==> src/rtl/pulse_pattern_gen.sv <==
// rtl/pulse_pattern_gen.sv - three-pulse signature envelope generator with repeat count
//
// Emits a gated envelope tx_en made of three pulses of programmable width.
// Each pulse is followed by a fixed low gap. The whole signature repeats
// repeat_num times, and a value of 0 is treated as 1.
//
// Ports:
//   clk        in   system clock, rising edge
//   rst        in   synchronous reset, active-high
//   start      in   sequence request, only honoured in IDLE
//   abort      in   synchronous abort, honoured in any non-IDLE state
//   repeat_num in   sequences to send, latched when start is accepted
//   tx_en      out  registered pulse envelope
//   busy       out  high while a sequence is in progress
//   pulse_idx  out  0 = idle, 1/2/3 = pulse (or its trailing gap) in progress
//   rep_left   out  sequences remaining, including the current one
//   done       out  one-cycle strobe on normal completion
//   aborted    out  one-cycle strobe when abort cuts a sequence short
module pulse_pattern_gen #(
  parameter int PULSE_ONE_W   = 500,
  parameter int PULSE_TWO_W   = 750,
  parameter int PULSE_THREE_W = 1000,
  parameter int GAP_W         = 2000,
  parameter int CNT_W         = 16,
  parameter int REP_W         = 8
) (
  input  logic             clk,
  input  logic             rst,
  input  logic             start,
  input  logic             abort,
  input  logic [REP_W-1:0] repeat_num,
  output logic             tx_en,
  output logic             busy,
  output logic [1:0]       pulse_idx,
  output logic [REP_W-1:0] rep_left,
  output logic             done,
  output logic             aborted
);

  typedef enum logic [1:0] {
    ST_IDLE  = 2'd0,
    ST_PULSE = 2'd1,
    ST_GAP   = 2'd2
  } state_t;

  // Terminal counts: the counter runs 0..W-1, so a phase lasts exactly W cycles.
  localparam logic [CNT_W-1:0] P1_LAST  = CNT_W'(PULSE_ONE_W - 1);
  localparam logic [CNT_W-1:0] P2_LAST  = CNT_W'(PULSE_TWO_W - 1);
  localparam logic [CNT_W-1:0] P3_LAST  = CNT_W'(PULSE_THREE_W - 1);
  localparam logic [CNT_W-1:0] GAP_LAST = CNT_W'(GAP_W - 1);

  state_t             state, state_nx;
  logic [CNT_W-1:0]   cnt, cnt_nx;
  logic               tx_nx, busy_nx, done_nx, aborted_nx;
  logic [1:0]         idx_nx;
  logic [REP_W-1:0]   rep_nx;
  logic [CNT_W-1:0]   pulse_last;

  // Width of the pulse currently being emitted.
  always_comb begin
    pulse_last = P3_LAST;
    case (pulse_idx)
      2'd1:    pulse_last = P1_LAST;
      2'd2:    pulse_last = P2_LAST;
      default: pulse_last = P3_LAST;
    endcase
  end

  always_comb begin
    state_nx   = state;
    cnt_nx     = cnt;
    tx_nx      = tx_en;
    busy_nx    = busy;
    idx_nx     = pulse_idx;
    rep_nx     = rep_left;
    done_nx    = 1'b0;
    aborted_nx = 1'b0;

    if (abort && (state != ST_IDLE)) begin
      // Abort wins over any FSM progress, including a same-cycle completion.
      state_nx   = ST_IDLE;
      cnt_nx     = '0;
      tx_nx      = 1'b0;
      busy_nx    = 1'b0;
      idx_nx     = 2'd0;
      rep_nx     = '0;
      aborted_nx = 1'b1;
    end else begin
      case (state)
        ST_IDLE: begin
          // An abort in IDLE has no effect of its own, but it still suppresses a same-cycle start.
          if (start && !abort) begin
            state_nx = ST_PULSE;
            cnt_nx   = '0;
            tx_nx    = 1'b1;
            busy_nx  = 1'b1;
            idx_nx   = 2'd1;
            rep_nx   = (repeat_num == '0) ? REP_W'(1) : repeat_num;
          end
        end

        ST_PULSE: begin
          if (cnt == pulse_last) begin
            state_nx = ST_GAP;
            cnt_nx   = '0;
            tx_nx    = 1'b0;
          end else begin
            cnt_nx = cnt + CNT_W'(1);
          end
        end

        ST_GAP: begin
          if (cnt == GAP_LAST) begin
            cnt_nx = '0;
            if (pulse_idx != 2'd3) begin
              state_nx = ST_PULSE;
              tx_nx    = 1'b1;
              idx_nx   = pulse_idx + 2'd1;
            end else if (rep_left > REP_W'(1)) begin
              state_nx = ST_PULSE;
              tx_nx    = 1'b1;
              idx_nx   = 2'd1;
              rep_nx   = rep_left - REP_W'(1);
            end else begin
              // The trailing gap is emitted before completion, so the line is idle.
              state_nx = ST_IDLE;
              busy_nx  = 1'b0;
              idx_nx   = 2'd0;
              rep_nx   = '0;
              done_nx  = 1'b1;
            end
          end else begin
            cnt_nx = cnt + CNT_W'(1);
          end
        end

        default: begin
          state_nx = ST_IDLE;
          cnt_nx   = '0;
          tx_nx    = 1'b0;
          busy_nx  = 1'b0;
          idx_nx   = 2'd0;
          rep_nx   = '0;
        end
      endcase
    end
  end

  always_ff @(posedge clk) begin
    if (rst) begin
      state     <= ST_IDLE;
      cnt       <= '0;
      tx_en     <= 1'b0;
      busy      <= 1'b0;
      pulse_idx <= 2'd0;
      rep_left  <= '0;
      done      <= 1'b0;
      aborted   <= 1'b0;
    end else begin
      state     <= state_nx;
      cnt       <= cnt_nx;
      tx_en     <= tx_nx;
      busy      <= busy_nx;
      pulse_idx <= idx_nx;
      rep_left  <= rep_nx;
      done      <= done_nx;
      aborted   <= aborted_nx;
    end
  end

endmodule

==> config.mk <==
export PLATFORM = asap7
export DESIGN_NAME = pulse_pattern_gen
export DESIGN_NICKNAME = d
export VERILOG_FILES = /design/src/rtl/pulse_pattern_gen.sv
export SDC_FILE = /design/constraint.sdc
export NUM_CORES = 1
export LEC_CHECK = 0
export ABC_AREA = 1
export BUFFER_PORTS_ARGS = -buffer_cell BUFx4_ASAP7_75t_R
export CAP_MARGIN = 20
export CORE_MARGIN = 1
export CORE_UTILIZATION = 53
export CORNER = TC
export DETAILED_ROUTE_END_ITERATION = 10
export MAX_ROUTING_LAYER = M5
export PLACE_DENSITY = 0.84
export SYNTH_ARGS = -nofsm -noshare
export SYNTH_HDL_FRONTEND = slang
export SYNTH_SLANG_ARGS = --single-unit
==> constraint.sdc <==
# times in ps, capacitances in fF
create_clock -name clk -period 290 [get_ports clk]
set_input_delay 43.5 -clock clk [delete_from_list [all_inputs] [get_ports clk]]
set_output_delay 43.5 -clock clk [all_outputs]
set_load 0.5 [all_outputs]
Word-level counts from Yosys, hierarchy flattened --
Index checks and enable logic that the tools add are counted.
Operators by class: $add $sub $neg 3, order comparisons 1, equal/unequal tests 13, muxes and demuxes 32, bitwise logic cells 3, reductions and logical operators 13
Operators with widths (number):
- 16-bit two-way mux | 3
- 16-bit one-hot mux with 3 select lines | 1
- 8-bit two-way mux | 5
- 8-bit one-hot mux with 3 select lines | 1
- 10-bit one-hot mux with 2 select lines | 1
- 16-bit by 1-bit adder with 16-bit output, second input constant | 1
- 16-bit by 11-bit equality test with 1-bit output, second input constant | 1
- 16-bit equality test | 1
- 1-bit two-way mux | 12
- 2-bit != test, second input constant | 6
- 2-bit one-hot mux with 3 select lines | 2
- 2-bit two-way mux | 5
- 8-bit by 1-bit > comparator with 1-bit output, second input constant | 1
- 8-bit logical NOT | 1
- 4-bit AND reduction | 2
- 8-bit by 1-bit subtractor with 8-bit output, second input constant | 1
- 1-bit one-hot mux with 3 select lines | 2
- 3-bit AND reduction | 2
- 5-bit AND reduction | 1
- 5-bit OR reduction | 1
- 2-bit by 1-bit equality test with 1-bit output, second input constant | 2
- 2-bit equality test, second input constant | 2
- 3-bit != test, second input constant | 1
- 1-bit inverter | 3
- 6 further kinds | 7
Storage, ports and cells: register bits after elaboration 32, input bits 12, logic and storage cells 73

Logic depth before layout (Yosys ltp) --
Gate-level depths: netlist (run 1).
word-level depth 5, mapped depth 11

Worst setup path before layout (run 1) --
No wires, ideal clock.
path type register -> register, start point register cnt[8], end point register rep_left[5], data arrival time 273.0 ps, slack -3.1 ps, cell stages (with the launch flop) 10, period minus slack after synthesis 293.1 ps, path through DFFHQNx1 NOR2x1 NAND2x1 NOR3x1 AOI21x1 NOR2x2 NAND2x2 BUFx12f NOR2x1 NOR2x2
On the way: cells in the longest elaborated chain, start to end 3
Ends and longest elaborated chain:
- start, declared | RTL line 53 | logic [CNT_W-1:0] cnt, cnt_nx;
- start signal, assigned | RTL line 161 | cnt <= cnt_nx;
- 16-bit by 11-bit equality test with 1-bit output | RTL line 113 | if (cnt == GAP_LAST) begin
- 2-bit != test (no line)
- 4-bit AND reduction (no line)
- end signal, assigned | RTL line 165 | rep_left <= rep_nx;
- end, declared | RTL line 35 | output logic [REP_W-1:0] rep_left,
No other way between the ends. A chain may end at the register's enable or synchronous reset.

Worst setup path after layout (run 1) --
start point register pulse_idx[0], end point register cnt[8]
On the way: cells in the longest elaborated chain, start to end 5
Ends and longest elaborated chain:
- start, declared | RTL line 34 | output logic [1:0] pulse_idx,
- start signal, assigned | RTL line 164 | pulse_idx <= idx_nx;
- 2-bit equality test / 2-bit by 1-bit equality test with 1-bit output (equally long branches) | RTL line 62 | case (pulse_idx)
- 10-bit one-hot mux with 2 select lines (*) | RTL line 62
- 16-bit equality test (*) | RTL line 103 | if (cnt == pulse_last) begin
- 16-bit two-way mux (*) | RTL line 103
- 16-bit one-hot mux with 3 select lines (*) | RTL line 89 | case (state)
Mark *: on every way between the ends. The rest lies on a longest branch, timed or not.

==> results_dict.tcl, run 1 <==
set metrics [dict create \
    final_area_um2 38.4 \
    gp_congestion 0.576 \
    yosysUniqueCellTypes 33 \
    n_fill_cell 298 \
    path_class "register to register" \
    power_density_nw_per_um2 17000 \
    first_iter_violations 36 \
    cp-startpoint "pulse_idx[0]" \
    post-place-ws_ps 3.95 \
    yosysTopAreaCell "DFFHQNx1" \
    relSlewSlack_pct 77.2 \
    clkLatencyLatePin_ps 51 \
    diodes 0 \
    dr.pass1.iters 2 \
    synth_commonest_cells "47 x NOR2x1, 35 x INVx1, 32 x DFFHQNx1" \
    numCtsBuffers 5 \
    fmax_mhz 3590 \
    clk_path_buf_depth 2 \
    power.leakage_nw 35.7 \
    grt_pass1_wl_um 934 \
    slew_viol_final 0 \
    drc 0 \
    grt_usage_pct 9.68 \
    dominantRegCellSynth "DFFHQNx1" \
    dieArea_um2 94.7 \
    yosys_warnings 1 \
    finalCriticalPeriod_ps 278 \
    seq_area_frac_synth_pct 29.5 \
    final_net_count 336 \
    cp.required_ps 328 \
    crit_fanout 7 \
    synth-async-reset-ratio_pct 0 \
    fin_worst_skew_ps 4.61 \
    grt_pass1_vias 2133 \
    yosysMostFrequentCell "NOR2x1" \
    h-tree-depth 2 \
    routedWlPerCell_um 1.44 \
    io_buffers 25 \
    cp-start-kind "register" \
    hp-class "input pin to register" \
    rows 28 \
    r2r_end "cnt[8]" \
    cts_root_buffer "BUFx2" \
    grt-ovfl-total 0 \
    setup_slack_ps 11.6 \
    dp_hpwl_um 456 \
    status "completed" \
    clock_sinks 32 \
    max_slew.worst_pin.slew_ps 73.0 \
    power_mw 0.654 \
    cts.clk_slew.worst_paths_ps 30 \
    layout-drive-gt1-share_pct 33.2 \
    synthTopCellsByArea "DFFHQNx1 29%, NOR2x1 13%, NAND2x1 6.6%, AO21x1 5.8%, AOI21x1 5.5%" \
    placed_cell_area_um2 37.4 \
    syn_inst 268 \
    setup_viol 0 \
    holdBufCountCts 0 \
    yosysTopAreaCellShare_pct 29.5 \
    synth_nets 280 \
    ant_nets 0 \
    ys_ff_latch 32 \
    peakVddDrop_uv 4220 \
    core_um2 58.0 \
    hold_violations 0 \
    cts_tree "built" \
    finalWirelength_um 548 \
    cp.arrival_ps 316 \
    start_util_pct 54.7 \
    syn_to_final_growth_pct 21.4 \
    syn_area_um2 31.7 \
    via_per_inst 6.09 \
    synth_area_per_cell_um2 0.118 \
    period_share_pct 96.0 \
    fp.dieH_um 9.73 \
    min_from "abort" \
    rr_worst_depth 9 \
    r2r_setup_slack_ps 12 \
    grt_max_degree 18 \
    cap_violations 0 \
    finish.utilization_pct 66.3 \
    crit_end "cnt[8]" \
    ios 26 \
    critPathCaptureType "register" \
    vias 2320 \
    r2r_start "pulse_idx[0]" \
    die_w_um 9.73 \
]
[cells by family (layout without fill, tap and decap cells)]
family / count (synthesis) / count (layout) / synth area share, %
simple gates: 119 / 119 / 36.6
compound gates: 60 / 60 / 20.2
buf+inv: 46 / 103 / 8.15
flops: 32 / 32 / 29.5
xor+xnor: 11 / 11 / 5.57
[sequential cells by signal, indices dropped and copies added, names as in the netlist]
register and flops:
rep_left 8, tx_en 1, pulse_idx 2, cnt 16, aborted 1, state 2, done 1, busy 1
[through the flow]
| step | std cells | hold WS [ps] | setup TNS, ps |
|---|---|---|---|
| 6_report | 381 | 13.5 | 0 |
| 5_1_grt | 381 | 9.78 | -1.01 |
| 4_1_cts | 377 | 12.2 | 0 |
| 3_5_place_dp | 369 | 65.3 | 0 |
| 3_3_place_gp | 369 | 63.8 | 0 |
| 2_1_floorplan | 268 | 46.1 | -11.5 |
[critical path: stages, from the launching register on]
cell and delay (ps):
DFFHQNx2 76, INVx2 25, NOR2x1 16, AOI21x1 17, NOR2x1 19, NAND3x1 20
AOI21x1 16, AO21x1 31, BUFx3 30, NOR2x1 14
[power breakdown]
part           internal, mW  leakage, nW  switching, mW  total (mW)
logic                 0.181         28.0          0.203       0.384
registers             0.171         7.14         0.0256       0.197
clock network        0.0305        0.614         0.0431      0.0736
total                 0.382         35.7          0.272       0.654
[placed cells by master (no fill, tap or decap), drive strengths merged, types with 8 or more instances in the layout]
cell	netlist	routed
AO21	22	22
BUF	6	63
INV	40	40
AND3	12	12
XOR2	9	9
DFFHQN	32	32
NAND2	27	27
AOI21	15	15
OAI21	10	10
AND2	8	8
NOR2	54	54
[area by class of cell]
type                            instances  area [um^2]  area share, %
Clock buffer                            8        0.627           1.63
Sequential cell                        32         9.35           24.3
Timing Repair Buffer                   55         5.23           13.6
Tap cell                               56         1.63           4.25
Multi-Input combinational cell        190         19.8           51.4
Inverter                               40         1.84           4.78
[timing repair]
action,CTS,global route
gates resized for setup,0,1
setup buffers,0,4
endpoints found under the setup margin,0,18
[layer usage]
layer  wire length [um]  up-vias  GRT usage [%]
M7                    0        -              -
M6                    0        0              -
M5                   17        0           2.29
M4                   44       20           2.19
M3                  245      115           13.5
M2                  240     1212           18.3
M1                    -      973              -
[worst min path at each step]
| stage | cells after the start | to | slack [ps] |
|---|---|---|---|
| floorplan | 1 | aborted | 46 |
| global placement | 3 | busy | 64 |
| detailed placement | 3 | tx_en | 65 |
| CTS | 2 | aborted | 12 |
| global route | 2 | aborted | 10 |
| finish | 2 | aborted | 13 |
Power figures use the tool's default switching activity.
==> inputs of run 2 (changes only) <==
Settings changed: CTS_BUF_LIST set to BUFx16f_ASAP7_75t_R, REMOVE_ABC_BUFFERS set to 1.
==> results_dict.tcl, run 2 (synthesized netlist as in run 1, its figures left out) <==
set metrics [dict create \
    tns_ps 0 \
    power_density_nw_per_um2 19200 \
    r2r_start "pulse_idx[0]" \
    first_iter_violations 29 \
    hold_violations 0 \
    grt_pass1_vias 2167 \
    slew_viol_final 0 \
    path_buf_inv 2 \
    crit_slowest_cell "DFFHQNx1" \
    final_cell_mix "47 x NOR2x1, 37 x INVx1, 32 x DFFHQNx1, 25 x BUFx4, 25 x BUFx3" \
    slowest_delay_ps 72 \
    drc 0 \
    path_class "register to register" \
    start_util_pct 54.7 \
    fin_worst_skew_ps 3.24 \
    rows 28 \
    fmax_mhz 3640 \
    ios 26 \
    finalCriticalPeriod_ps 275 \
    max_slew.worst_pin.slew_ps 71.5 \
    grt-ovfl-total 0 \
    cts.clk_slew.worst_paths_ps 9 \
    placed_cell_area_um2 37.4 \
    crit_cells 9 \
    grt_usage_pct 10.0 \
    n_fill_cell 293 \
    critPathCaptureType "register" \
    dp_hpwl_um 464 \
    period_share_pct 94.8 \
    die_w_um 9.73 \
    peakVddDrop_uv 5110 \
    finalWirelength_um 575 \
    power.leakage_nw 37.5 \
    vias 2329 \
    cts_resized 0 \
    grt_max_degree 18 \
    rsz0062_at_grt "false" \
    holdWs_ps 32.2 \
    rr_worst_depth 9 \
    cap_violations 0 \
    grt_pass1_wl_um 951 \
    r2r_setup_slack_ps 15 \
    fp.dieH_um 9.73 \
    hp-class "input pin to register" \
    crit_fanout 11 \
    cts_root_buffer "BUFx16f" \
    cts_tree "built" \
    syn_to_final_growth_pct 24.2 \
    gp_congestion 0.563 \
    wl_m2_um 240 \
    cp-startpoint "pulse_idx[0]" \
    regMostFlops "cnt" \
    top_regs "cnt (16), rep_left (8)" \
    clkLatencyLatePin_ps 41 \
    routedWlPerCell_um 1.52 \
    clk_path_buf_depth 2 \
    core_um2 58.0 \
    diodes 0 \
    io_buffers 25 \
    timing.critical_path.max_delay_family "flip-flops" \
    power_mw 0.754 \
    setup_viol 0 \
    status "completed" \
    final_net_count 333 \
    dieArea_um2 94.7 \
    cp.required_ps 316 \
    layout_commonest_cell "NOR2x1" \
    cp-start-kind "register" \
    crit_top_cell "NOR2x1" \
    h-tree-depth 2 \
    crit_chain "INVx2 -> NOR2x1 -> AOI21x1 -> NOR2x1 -> NAND3x1 -> AOI21x1 -> AO21x1 -> BUFx6f -> NOR2x1" \
    layout-drive-gt1-share_pct 31.7 \
    r2r_end "cnt[2]" \
    route.m3.wl_um 278 \
    via_per_inst 6.16 \
    final_area_um2 39.4 \
    dr.max_layer_used "M5" \
    ant_nets 0 \
    clock_sinks 32 \
    largest_register_ffs 16 \
    cp.arrival_ps 301 \
    dr_wl_m4_um 41 \
    relSlewSlack_pct 77.7 \
    crit_end "cnt[2]" \
    dr.pass1.iters 4 \
    finish.utilization_pct 67.9 \
    numCtsBuffers 5 \
]
run 2: changes by cell type in the layout (fill, tap and decap cells not counted), sizes merged:
cell  change
INV       +3
BUF       -6
run 2: report_power, final:
group | internal [mW] | switching [mW]
clock | 0.121 | 0.0558
combinational | 0.175 | 0.202
sequential | 0.174 | 0.0261
run 2: worst min path at each step:
stage | startpoint | to | slack [ps] | depth (start not counted)
after floorplan | abort | aborted | 46 | 1
after global placement | busy | busy | 64 | 3
after detailed placement | tx_en | tx_en | 64 | 3
after CTS | abort | aborted | 32 | 2
after global routing | abort | aborted | 32 | 2
final | abort | aborted | 32 | 2
run 2: metrics by stage:
stage	setup slack, ps	instances
global placement	10.0	368
floorplan	-21.9	262
global route	1.38	378
CTS	7.30	376
detailed placement	4.74	368
finish	15.2	378
run 2: area by class of cell:
type / count / area [um^2] / share of cell area, %
tap: 56 / 1.63 / 4.15
timing repair buffer: 52 / 5.03 / 12.8
multi-input combinational: 190 / 19.8 / 50.2
clock inverter: 3 / 0.146 / 0.371
clock buffer: 5 / 1.60 / 4.08
sequential: 32 / 9.33 / 23.7
inverter: 40 / 1.84 / 4.67
run 2: what timing repair did:
action,4_1_cts,5_1_grt
setup buffers,0,2
setup endpoints to repair,0,8
hold buffers,0,0
run 2: routing by layer:
metal / GRT usage (%) / up-vias
M7: - / -
M6: - / 0
M5: 2.07 / 0
M4: 2.15 / 20
M3: 15.4 / 106
M2: 17.8 / 1236
M1: - / 967
